**src/rtl/demux1_4_buffered.sv**
```systemverilog
// ============================================================================
// Module  : demux1_4_buffered
// Purpose : 1-to-4 demultiplexer with a one-entry valid/ready buffer per channel
// Revision: 1.0 - initial release
// ============================================================================
`default_nettype none

module demux1_4_buffered #(
    parameter int WIDTH = 32
) (
    input  logic             clk,
    input  logic             reset,
    input  logic             in_valid,
    output logic             in_ready,
    input  logic [1:0]       sel,
    input  logic [WIDTH-1:0] D,
    output logic [3:0]       out_valid,
    input  logic [3:0]       out_ready,
    output logic [WIDTH-1:0] Y0,
    output logic [WIDTH-1:0] Y1,
    output logic [WIDTH-1:0] Y2,
    output logic [WIDTH-1:0] Y3,
    output logic             busy
);

    localparam int c_NUM_CH = 4;

    logic [c_NUM_CH-1:0] w_valid;
    logic [WIDTH-1:0]    w_y [c_NUM_CH];
    logic                w_in_xfer;

    // Ready looks only at the addressed channel so a stalled neighbour never blocks.
    assign in_ready  = !w_valid[sel] || out_ready[sel];
    assign w_in_xfer = in_valid && in_ready;

    generate
        for (genvar i = 0; i < c_NUM_CH; i++) begin : g_ch
            logic             valid_q;
            logic             valid_d;
            logic [WIDTH-1:0] y_q;
            logic [WIDTH-1:0] y_d;
            logic             w_load;
            logic             w_out_xfer;

            assign w_load     = w_in_xfer && (sel == i[1:0]);
            assign w_out_xfer = valid_q && out_ready[i];

            // A load in the same cycle as a drain keeps the flag set: no bubble.
            always_comb begin
                valid_d = valid_q;
                y_d     = y_q;
                if (w_load) begin
                    valid_d = 1'b1;
                    y_d     = D;
                end else if (w_out_xfer) begin
                    valid_d = 1'b0;
                end
            end

            always_ff @(posedge clk) begin
                if (reset) begin
                    valid_q <= 1'b0;
                    y_q     <= '0;
                end else begin
                    valid_q <= valid_d;
                    y_q     <= y_d;
                end
            end

            assign w_valid[i] = valid_q;
            assign w_y[i]     = y_q;
        end
    endgenerate

    assign out_valid = w_valid;
    assign busy      = |w_valid;
    assign Y0        = w_y[0];
    assign Y1        = w_y[1];
    assign Y2        = w_y[2];
    assign Y3        = w_y[3];

endmodule

`default_nettype wire

```
**config.mk**
```make
export PLATFORM = asap7
export DESIGN_NAME = demux1_4_buffered
export DESIGN_NICKNAME = d
export VERILOG_FILES = /design/src/rtl/demux1_4_buffered.sv
export SDC_FILE = /design/constraint.sdc
export NUM_CORES = 1
export LEC_CHECK = 0
export BUFFER_PORTS_ARGS = -buffer_cell BUFx3_ASAP7_75t_R
export CAP_MARGIN = 40
export CELL_PAD_IN_SITES_DETAIL_PLACEMENT = 1
export CELL_PAD_IN_SITES_GLOBAL_PLACEMENT = 2
export CORE_MARGIN = 1.5
export CORE_UTILIZATION = 30
export CORNER = TC
export DETAILED_ROUTE_END_ITERATION = 16
export PLACE_DENSITY_LB_ADDON = 0.1
export RECOVER_POWER = 25
export SYNTH_ARGS = -nofsm -noshare
export SYNTH_HDL_FRONTEND = slang
export SYNTH_SLANG_ARGS = --single-unit
```
**constraint.sdc**
```tcl
# times in ps, capacitances in fF
create_clock -name clk -period 220 [get_ports clk]
set_clock_uncertainty 5 [all_clocks]
set_input_delay 22 -clock clk [delete_from_list [all_inputs] [get_ports clk]]
set_output_delay 22 -clock clk [all_outputs]
set_load 5 [all_outputs]
```
* After elaboration in Yosys (flattened, before gate mapping)
Index checks and enable logic that the tools add are counted.
** Operators by class
- Multiplexer cells :: 12
- Equal/unequal tests :: 3
- Reductions and logical operators :: 17
- $lt $le $gt $ge :: 1
** Operator list (number)
- $mux 1 :: 10
- $logic_and 1x1->1 :: 9
- $reduce_bool 2->1 :: 4
- $bmux 1 s2 :: 2
- $eq 2x2->1 const B :: 2
- $reduce_or 4->1 :: 1
- $lt 2x3->1 const B :: 1
- $eq 2x1->1 const B :: 1
- $logic_not 2->1 :: 1
- $logic_not 1->1 :: 1
- $logic_or 1x1->1 :: 1
** Word-level totals
- Output and inout bits :: 134
- Input bits :: 41
- Bits in registers :: 132
- Word-level logic and storage cells :: 41

* Logic depth before layout (Yosys ltp)
Gate-level depths: netlist of run 1.
- Word-level depth :: 7
- Gate-level depth with buffers :: 6
- Gate-level depth less buffers :: 4

* Worst setup path before layout of run 1
OpenSTA, ideal clock, no wires.
- Path type :: register to register
- From :: register g_ch[0].valid_q
- To :: register g_ch[0].y_q[4] (netlist: Y0[4])
- Clock period less this slack :: 215.1 ps
- Slack :: 4.9 ps
- Buffers on the path :: 2
- Arrival :: 188.8 ps
- Data required time :: 193.7 ps
- Stages on the path, launching flop included :: 7
- Setup time :: 21.3 ps
- Cells stage by stage :: DFFHQNx1 -> OR2x2 -> INVx2 -> OR4x1 -> BUFx6f -> BUFx12f -> OAI21x1
** Between the ends
- Word-level cells in the longest chain between the ends :: 6
** RTL lines
- from (decl) :: line 38 : logic valid_q;
- from (signal assigned) :: line 65 : valid_q <= valid_d;
- $bmux 1 s2 :: line 33 : assign in_ready = !w_valid[sel] || out_ready[sel];
- $mux 1 (not written as such) :: line 33
- $logic_not 1->1 :: line 33
- $logic_or 1x1->1 :: line 33
- $logic_and 1x1->1 :: line 34 : assign w_in_xfer = in_valid && in_ready;
- $logic_and 1x1->1 :: line 45 : assign w_load = w_in_xfer && (sel == i[1:0]);
- to (signal assigned) :: line 66 : y_q <= y_d;
- to (decl) :: line 40 : logic [WIDTH-1:0] y_q;
No other way between the ends. The select of a mux whose other input is x is not followed.
A chain may end at the register's enable or synchronous reset.

* Final worst setup path of run 1
- From :: register g_ch[3].valid_q
- To :: output port in_ready
** Between the ends
- Word-level cells in the longest chain between the ends :: 4
** RTL lines
- from (decl) :: line 38
- from (signal assigned) :: line 65
- $bmux 1 s2 :: line 33
- $mux 1 (not written as such) :: line 33
- $logic_not 1->1 :: line 33
- $logic_or 1x1->1 :: line 33
- to (decl) :: line 14 : output logic in_ready,
No other way between the ends. The select of a mux whose other input is x is not followed.

==> results.sh, run 1 <==
export IMPL_seq_power_share_pct=41.6
export IMPL_finalHoldViolations=0
export IMPL_dieHeight_um=19.4
export IMPL_rows=60
export IMPL_synth_nets=670
export IMPL_cp_slowest_cell="DFFHQNx1"
export IMPL_drive_gt1_share_pct=38.1
export IMPL_r2r_start="g_ch[2].valid_q"
export IMPL_outcome="finished with violations"
export IMPL_grt_use_total_pct=7.45
export IMPL_hold_path_class="primary input to flip-flop"
export IMPL_ios=175
export IMPL_netSwitchingFraction_pct=25.8
export IMPL_fillCellCount=1717
export IMPL_syn_to_final_growth_pct=37.9
export IMPL_cp_start_kind="flip-flop"
export IMPL_clk_latency_ps=84
export IMPL_required_ps=193
export IMPL_die_w_um=19.4
export IMPL_grt_pass1_wl_um=3580
export IMPL_antenna_cells=0
export IMPL_holdCritStartpoint="D[30]"
export IMPL_clkSinkCount=132
export IMPL_p_clk_share_pct=44.1
export IMPL_wl_per_cell_um=2.33
export IMPL_yosys_warnings=1
export IMPL_ir_drop_v=0.00671
export IMPL_fin_crit_ps=290
export IMPL_clkTransAtPathRegs_ps=16
export IMPL_syn_area_um2=81.1
export IMPL_synthFlopType="DFFHQNx1"
export IMPL_worstPathArrival_ps=263
export IMPL_grt_overflow_total=0
export IMPL_wl_um=2380
export IMPL_p_per_area_mw_per_mm2=16400
export IMPL_crit_path_end_kind="output port"
export IMPL_grt_max_degree=41
export IMPL_drt_iter0_drc=90
export IMPL_cts_tree="done"
export IMPL_hpwl_um=1680
export IMPL_p_leak_uw=0.121
export IMPL_violations="setup timing"
export IMPL_syn_avg_cell_area_um2=0.129
export IMPL_timing_hold_ws_ps=4.69
export IMPL_drcViolationCount=0
export IMPL_fin_util_pct=42.0
export IMPL_viasPerCell=6.20
export IMPL_numCtsBuffers=17
export IMPL_grt_pass1_vias=6450
export IMPL_post_dp_cell_area_um2=97.5
export IMPL_postSynth_asyncResetShare_pct=0
export IMPL_multi_input_area_um2=31.6
export IMPL_htreeDepth=4
export IMPL_seq_area_frac_synth_pct=47.5
export IMPL_fin_nets=931
export IMPL_rsz0062_at_grt="yes"
export IMPL_cts_buffer_depth=2
export IMPL_slew_headroom_pct=69.2
export IMPL_drv_slew=0
export IMPL_cpPeakStageDelay_ps=52
export IMPL_dr_pass1_iters=3
export IMPL_power_total_uw=1840
export IMPL_worst_path_most_repeated_cell="BUFx3"
export IMPL_fin_ws_ps=-69.8
export IMPL_start_util_pct=30.5
export IMPL_crit_chain="BUFx3 > OR2x2 > OA211x2 > AO21x1 > BUFx3"
export IMPL_num_vias=6332
export IMPL_buffer_ports_inserted=174
export IMPL_combinationalPowerShare_pct=14.3
export IMPL_regArea_um2=38.5
export IMPL_critPathLaunch="g_ch[3].valid_q"
export IMPL_crit_path_max_fanout=2
export IMPL_setup_viol=54
export IMPL_coreArea_um2=266
export IMPL_ys_seq_elements=132
export IMPL_max_freq_mhz=3450
export IMPL_die_area_um2=378
export IMPL_place_congestion=0.541
export IMPL_p_int_uw=1360
export IMPL_crit_type="flip-flop to output port"
export IMPL_ant_nets=0
export IMPL_design_area_um2=112
export IMPL_ys_types=23
export IMPL_drv_cap=0
export IMPL_tightestPinTransition_ps=98.5
export IMPL_power_switching_uw=474
export IMPL_period_share_pct=132
export IMPL_syn_inst=629
export IMPL_cts_root_buf="BUFx4"
-- kinds of logic after synthesis --
logic type	synth area share (%)
flops	47.5
simple gates	19.2
buf+inv	13.7
compound gates	19.6
-- power by group through the flow --
| stage | Clock [µW] | Sequential, µW | Combinational, µW |
|---|---|---|---|
| after floorplan | 0 | 784 | 157 |
| after global placement | 0 | 786 | 230 |
| after detailed placement | 0 | 786 | 230 |
| after CTS | 822 | 764 | 257 |
| after global routing | 845 | 763 | 275 |
| final | 809 | 764 | 262 |
-- cell usage in the layout, fill, tap and decap left out, types with 3 or more instances in the layout --
master / n
BUFx10: 19
BUFx12f: 4
BUFx2: 83
BUFx3: 181
BUFx4f: 3
BUFx6f: 21
DFFHQNx1: 132
INVx1: 131
INVx2: 4
INVx3: 4
INVx5: 3
NAND2x1: 33
OA211x2: 3
OA21x2: 3
OAI21x1: 128
OR2x2: 3
OR3x1: 130
-- per-layer routing --
layer / routed length (µm) / global-route usage [%] / vias up
M1: - / - / 2514
M2: 943 / 15.0 / 3409
M3: 1160 / 15.5 / 302
M4: 172 / 3.20 / 107
M5: 98 / 2.56 / 0
M6: 0 / 0 / 0
M7: 0 / 0 / -
-- state kept, by name, summed over array words and instances, names as in the netlist --
signal / flops
g_ch.valid_q: 4
Y3: 32
Y2: 32
Y0: 32
Y1: 32
-- worst paths after layout --
kind,to,slack (ps),cells past startpoint
worst min register to register,Y3[20],58,2
worst min-delay path,Y2[30],5,5
worst max register to register,Y2[24],-18,7
worst max-delay path,in_ready,-70,5
-- synth_stat cells, types with 3 or more instances --
master	number	area share, %
OA21x2	3	0.38
DFFHQNx1	132	47
OR2x2	3	0.32
OR3x1	130	14
BUFx2	17	1.5
OA211x2	3	0.43
NAND2x1	33	3.6
BUFx3	17	1.8
OAI21x1	128	18
BUFx6f	10	1.8
INVx1	135	7.3
BUFx12f	3	0.97
-- layout make-up --
class | instances | area share, %
clock buffer | 25 | 4.66
timing repair buffer | 289 | 23.3
multi-input combinational | 312 | 28.3
sequential | 132 | 34.4
inverter | 138 | 5.56
clock inverter | 6 | 0.704
tap | 120 | 3.13
-- repair_timing --
action	CTS	global route
resized for setup	15	24
gates cloned	0	5
endpoints found under the hold margin	132	1
pin swaps	2	5
hold buffers	78	1
setup buffers	5	5
setup endpoints to repair	6	64
-- critical path, delay by kind of cell, from the launching register on --
kind / cells / cell delay (ps)
flip-flops: 1 / 52
buffers and inverters: 2 / 47
AND/OR/NAND/NOR: 1 / 23
AO/OA/AOI/OAI: 2 / 56
-- per-stage QoR --
stage | std cells | TNS [ps] | setup slack [ps]
floorplan | 629 | 0 | 4.94
global placement | 899 | 0 | 3.86
detailed placement | 899 | 0 | 1.58
CTS | 1013 | -531 | -71.4
global route | 1022 | -1064 | -77.3
finish | 1022 | -721 | -69.8
(Power assumes the default switching activity.)
==> inputs of run 2 (changes only) <==
--- a/config.mk
+++ b/config.mk
@@ -13,6 +13,7 @@
 export CORE_UTILIZATION = 30
 export CORNER = TC
 export DETAILED_ROUTE_END_ITERATION = 16
+export MAX_ROUTING_LAYER = M5
 export PLACE_DENSITY_LB_ADDON = 0.1
 export RECOVER_POWER = 25
 export SYNTH_ARGS = -nofsm -noshare
==> run 2 against run 1 <==
Effect of this change: the run still ends with setup timing unresolved; sequential power barely moved; total power rose by 3.3%; worst hold slack improved by 0.15 ps; cell area barely moved; cell count barely moved; setup slack got worse by 1.9 ps; non-clock buffer count fell by 2; clock power rose by 7.8%; first-iteration DRC count rose by 51%; via count fell by 0.84%; largest cell class unchanged; highest routed layer unchanged.
==> results.sh, run 2 (same netlist as run 1, synthesis figures left out) <==
export IMPL_ant_nets=0
export IMPL_setup_viol=68
export IMPL_routed_wl_m4_um=163
export IMPL_clk_latency_ps=84
export IMPL_p_per_area_mw_per_mm2=17000
export IMPL_place_congestion=0.603
export IMPL_wl_per_cell_um=2.34
export IMPL_rows=60
export IMPL_dr_pass1_iters=4
export IMPL_worstPathArrival_ps=265
export IMPL_m2_length_um=955
export IMPL_clkSinkCount=132
export IMPL_syn_to_final_growth_pct=37.9
export IMPL_grt_max_degree=41
export IMPL_viasPerCell=6.15
export IMPL_wl_um=2390
export IMPL_violations="setup timing"
export IMPL_power_total_uw=1900
export IMPL_dp_slack_ps=1.03
export IMPL_wl_m3_um=1130
export IMPL_p_int_uw=1420
export IMPL_grt_use_total_pct=9.86
export IMPL_grt_pass1_vias=6550
export IMPL_drcViolationCount=0
export IMPL_num_vias=6279
export IMPL_timing_hold_ws_ps=4.85
export IMPL_required_ps=193
export IMPL_layout_commonest_cell="BUFx3"
export IMPL_crit_path_max_fanout=2
export IMPL_seq_power_share_pct=40.3
export IMPL_cts_root_buf="BUFx4"
export IMPL_fin_nets=929
export IMPL_drv_slew=0
export IMPL_netSwitchingFraction_pct=24.9
export IMPL_clkTransAtPathRegs_ps=15
export IMPL_buffer_ports_inserted=174
export IMPL_power_switching_uw=473
export IMPL_outcome="finished with violations"
export IMPL_drt_iter0_drc=136
export IMPL_p_clk_share_pct=46.0
export IMPL_p_leak_uw=0.121
export IMPL_combinationalPowerShare_pct=13.8
export IMPL_drv_cap=0
export IMPL_regToRegSetupSlack_ps=-21
export IMPL_slew_headroom_pct=77.5
export IMPL_layout_common_cells="BUFx3, DFFHQNx1, INVx1"
export IMPL_max_freq_mhz=3430
export IMPL_tightestPinTransition_ps=72.1
export IMPL_numCtsBuffers=17
export IMPL_post_dp_cell_area_um2=97.5
export IMPL_fin_ws_ps=-71.6
export IMPL_grt_overflow_total=0
export IMPL_finalHoldViolations=0
export IMPL_cts_buffer_depth=2
export IMPL_drive_gt1_share_pct=38.1
export IMPL_fin_crit_ps=292
export IMPL_period_share_pct=133
export IMPL_dr_max_layer_used="M5"
export IMPL_design_area_um2=112
export IMPL_die_area_um2=378
export IMPL_die_w_um=19.4
export IMPL_dieHeight_um=19.4
export IMPL_hold_path_class="primary input to flip-flop"
export IMPL_crit_path_end_kind="output port"
export IMPL_crit_type="flip-flop to output port"
export IMPL_setup_tns_ps=-1282
export IMPL_antenna_cells=0
export IMPL_htreeDepth=4
export IMPL_ios=175
export IMPL_rsz0062_at_grt="yes"
export IMPL_start_util_pct=30.5
export IMPL_cts_tree="done"
export IMPL_ir_drop_v=0.00519
export IMPL_grt_pass1_wl_um=3610
export IMPL_coreArea_um2=266
export IMPL_hpwl_um=1680
export IMPL_cp_start_kind="flip-flop"
-- run 2: changes by cell type in the layout (fill, tap and decap cells not counted), sizes merged --
cell | before | now
CKINVDC | 1 | 0
-- run 2: timing repair --
action                                 in CTS  in global routing
pin swaps                                   5                  5
setup buffers                               6                  1
cloned                                      2                  3
endpoints found under the hold margin     132                  0
setup endpoints to repair                  10                 70
resized for setup                          21                 17
hold buffers                               79                  0
-- run 2: final cells by class --
cell class                 count  area [µm²]
inverter                     138        6.21
multi-input combinational    312        31.6
timing repair buffer         287        25.7
sequential                   132        38.5
tap                          120        3.50
clock inverter                 5       0.481
fill                        1702         154
clock buffer                  27        5.86
-- run 2: critical path, stage by stage (launching register included) --
cell and delay [ps]:
DFFHQNx1 53, BUFx3 23, OR2x2 24, OA211x2 31, AO21x1 24, BUFx3 24
-- run 2: routing by layer --
metal	vias up	track usage [%]
M7	-	-
M6	0	-
M5	0	3.31
M4	121	3.24
M3	299	15.2
M2	3348	15.4
M1	2511	-
-- run 2: power by group through the flow --
| stage | clock (µW) | sequential (µW) | combinational (µW) |
|---|---|---|---|
| 2_1_floorplan | 0 | 784 | 157 |
| 3_3_place_gp | 0 | 786 | 230 |
| 3_5_place_dp | 0 | 786 | 231 |
| 4_1_cts | 882 | 764 | 260 |
| 5_1_grt | 909 | 763 | 273 |
| 6_report | 872 | 764 | 261 |
-- run 2: per-stage QoR --
step,std cells,utilization (%)
6_report,1021,42.0
5_1_grt,1021,42.0
4_1_cts,1018,41.7
3_5_place_dp,899,36.7
3_3_place_gp,899,36.7
2_1_floorplan,629,-
-- run 2: path summary, 6_finish.rpt --
path | startpoint | end | cells past startpoint
setup / recovery | g_ch[3].valid_q | in_ready | 5
hold / removal | D[13] | Y3[13] | 5
setup reg to reg | g_ch[0].valid_q | Y0[8] | 6
hold reg to reg | Y3[20] | Y3[20] | 2
==> inputs of run 3 (changes only) <==
--- a/config.mk
+++ b/config.mk
@@ -5,12 +5,13 @@
 export SDC_FILE = /design/constraint.sdc
 export NUM_CORES = 1
 export LEC_CHECK = 0
+export ABC_AREA = 1
 export BUFFER_PORTS_ARGS = -buffer_cell BUFx3_ASAP7_75t_R
 export CAP_MARGIN = 40
 export CELL_PAD_IN_SITES_DETAIL_PLACEMENT = 1
 export CELL_PAD_IN_SITES_GLOBAL_PLACEMENT = 2
 export CORE_MARGIN = 1.5
-export CORE_UTILIZATION = 30
+export CORE_UTILIZATION = 33
 export CORNER = TC
 export DETAILED_ROUTE_END_ITERATION = 16
 export MAX_ROUTING_LAYER = M5
@@ -19,3 +20,4 @@
 export SYNTH_ARGS = -nofsm -noshare
 export SYNTH_HDL_FRONTEND = slang
 export SYNTH_SLANG_ARGS = --single-unit
+export TNS_END_PERCENT = 5
==> run 3 against run 2 <==
Effect of this change: largest power group unchanged; worst hold slack lost 2.0 ps; core utilization grew 2.5 points; register-to-register slack lost 36 ps; sequential power shrank 1%; the flow still finishes with violations (setup timing); highest routed layer unchanged; count of clock-buffer cells in the layout is the same; synthesized cell count grew 29%; global-route usage grew 0.69 points; die area grew 19%; area after synthesis grew 36%.
==> results.sh, run 3 <==
export IMPL_drv_slew=0
export IMPL_numCtsBuffers=17
export IMPL_grt_use_m3_pct=16.7
export IMPL_start_util_pct=33.4
export IMPL_seq_area_frac_synth_pct=35.0
export IMPL_cp_start_kind="flip-flop"
export IMPL_grt_busiest_layer="M2"
export IMPL_buffer_ports_inserted=174
export IMPL_p_leak_uw=0.144
export IMPL_layout_cells_non_filler=1231
export IMPL_place_congestion=0.582
export IMPL_rsz0062_at_grt="yes"
export IMPL_setup_viol=138
export IMPL_grt_use_m2_pct=17.5
export IMPL_r2r_start="g_ch[2].valid_q"
export IMPL_tightestPinTransition_ps=118
export IMPL_ir_drop_v=0.00593
export IMPL_grt_use_total_pct=10.6
export IMPL_yosys_warnings=1
export IMPL_cp_top_family="buffers and inverters"
export IMPL_syn_to_final_growth_pct=33.5
export IMPL_antenna_cells=0
export IMPL_slew_headroom_pct=63.2
export IMPL_wl_m3_um=1520
export IMPL_max_freq_mhz=3610
export IMPL_p_per_area_mw_per_mm2=14500
export IMPL_clkTransAtPathRegs_ps=16
export IMPL_dp_slack_ps=-36.8
export IMPL_die_w_um=21.3
export IMPL_crit_chain="NOR2x2 > OAI21x1 > NAND2x1 > BUFx3 > AOI21x1 > BUFx6f > BUFx6f > NAND3x1 > AOI21x1"
export IMPL_yosysMostFrequentCell="INVx1"
export IMPL_clkSinkCount=132
export IMPL_holdCritStartpoint="D[24]"
export IMPL_rows=67
export IMPL_layout_common_cells="BUFx3, AOI21x1, OAI21x1"
export IMPL_p_clk_share_pct=44.0
export IMPL_critPathLaunch="g_ch[2].valid_q"
export IMPL_wl_per_cell_um=2.47
export IMPL_hpwl_um=2290
export IMPL_synth_top_area_cell="DFFHQNx1"
export IMPL_dp_cells=1092
export IMPL_drive_gt1_share_pct=41.0
export IMPL_design_area_um2=147
export IMPL_coreArea_um2=329
export IMPL_wl_um=3040
export IMPL_drt_iter0_drc=77
export IMPL_ys_seq_elements=132
export IMPL_syn_area_um2=110
export IMPL_synth_nets=853
export IMPL_multi_input_area_um2=55.8
export IMPL_synthTopCellsByArea="DFFHQNx1, NAND3x1, AOI21x1"
export IMPL_hold_path_class="primary input to flip-flop"
export IMPL_violations="setup timing"
export IMPL_crit_path_max_fanout=9
export IMPL_ys_types=19
export IMPL_layout_commonest_cell="BUFx3"
export IMPL_outcome="finished with violations"
export IMPL_num_vias=8022
export IMPL_combinationalPowerShare_pct=20.5
export IMPL_die_area_um2=452
export IMPL_grt_max_degree=25
export IMPL_worstPathArrival_ps=341
export IMPL_synthFlopType="DFFHQNx1"
export IMPL_grt_pass1_vias=7968
export IMPL_post_dp_cell_area_um2=129
export IMPL_fillCellCount=2065
export IMPL_ios=175
export IMPL_use_m4_pct=2.88
export IMPL_regArea_um2=38.5
export IMPL_viasPerCell=6.52
export IMPL_syn_inst=812
export IMPL_drv_cap=0
export IMPL_clk_latency_ps=87
export IMPL_m2_length_um=1210
export IMPL_syn_avg_cell_area_um2=0.135
export IMPL_fin_nets=1125
export IMPL_htreeDepth=4
export IMPL_setup_tns_ps=-6742
export IMPL_ant_nets=0
export IMPL_period_share_pct=126
export IMPL_finalHoldViolations=0
export IMPL_cts_tree="done"
export IMPL_required_ps=284
export IMPL_grt_pass1_wl_um=4570
export IMPL_fin_crit_ps=277
export IMPL_p_int_uw=1530
export IMPL_cp_slowest_cell="DFFHQNx1"
export IMPL_grt_overflow_total=0
export IMPL_crit_type="flip-flop to flip-flop"
export IMPL_dr_pass1_iters=2
export IMPL_dieHeight_um=21.3
export IMPL_synth_top_cell_area_share_pct=35.0
export IMPL_cpPeakStageDelay_ps=64
export IMPL_crit_path_end_kind="flip-flop"
export IMPL_netSwitchingFraction_pct=27.9
export IMPL_power_switching_uw=593
export IMPL_path_buf_inv=3
export IMPL_postSynth_asyncResetShare_pct=0
export IMPL_drcViolationCount=0
export IMPL_seq_power_share_pct=35.5
export IMPL_fin_ws_ps=-57.3
export IMPL_routed_wl_m4_um=200
export IMPL_ys_top_cells_by_count="INVx1, AOI21x1, OAI21x1"
export IMPL_cts_root_buf="BUFx4"
export IMPL_fin_util_pct=44.6
export IMPL_cts_buffer_depth=2
-- run 3: kinds of logic (layout without fill, tap and decap cells) --
| family | Yosys count | in the layout | share of synthesized area [%] |
|---|---|---|---|
| compound gates | 270 | 270 | 28.6 |
| flops | 132 | 132 | 35.0 |
| simple gates | 159 | 159 | 21.4 |
| buf+inv | 251 | 536 | 15.0 |
-- run 3: worst register-to-register path: stages, from the launching register on --
cell	delay [ps]
DFFHQNx1	64
NOR2x2	17
OAI21x1	16
NAND2x1	13
BUFx3	19
AOI21x1	28
BUFx6f	34
BUFx6f	34
NAND3x1	16
AOI21x1	14
-- run 3: worst paths after layout --
path / depth (start not counted) / slack, ps / endpoint
min reg2reg: 3 / 58 / Y3[21]
max: 9 / -57 / Y2[22]
min: 5 / 3 / Y3[24]
max reg2reg: 9 / -57 / Y2[22]
-- run 3: repair_timing --
action,in CTS,in global routing
gates resized for setup,24,55
setup buffers,5,3
hold buffers,90,7
setup endpoints to repair,138,175
hold endpoints to repair,132,8
gates cloned,1,1
pin swaps,7,14
-- run 3: area by class of cell --
cell class                 count  share of cell area (%)
clock inverter                 5                   0.288
sequential                   132                    26.2
tap                          134                    2.66
timing repair buffer         360                    23.8
multi-input combinational    429                    38.0
inverter                     144                    4.73
clock buffer                  27                    4.30
-- run 3: per-stage QoR --
step	hold WS [ps]	power, µW
5_1_grt	0.0877	2180
2_1_floorplan	31.3	1070
6_report	2.82	2130
4_1_cts	0.0693	2130
3_3_place_gp	47.6	1160
3_5_place_dp	47.9	1160
-- run 3: metal layers --
layer	part of all wire (%)	vias to the layer above
M1	-	3135
M2	40	4467
M3	50	314
M4	6.6	106
M5	3.7	0
M6	0	0
M7	0	-
-- run 3: power by group through the flow --
stage,clock network [µW],logic [µW],registers (µW)
detailed placement,0,388,777
CTS,948,428,754
floorplan,0,298,776
global placement,0,386,777
finish,935,436,755
global route,970,455,754
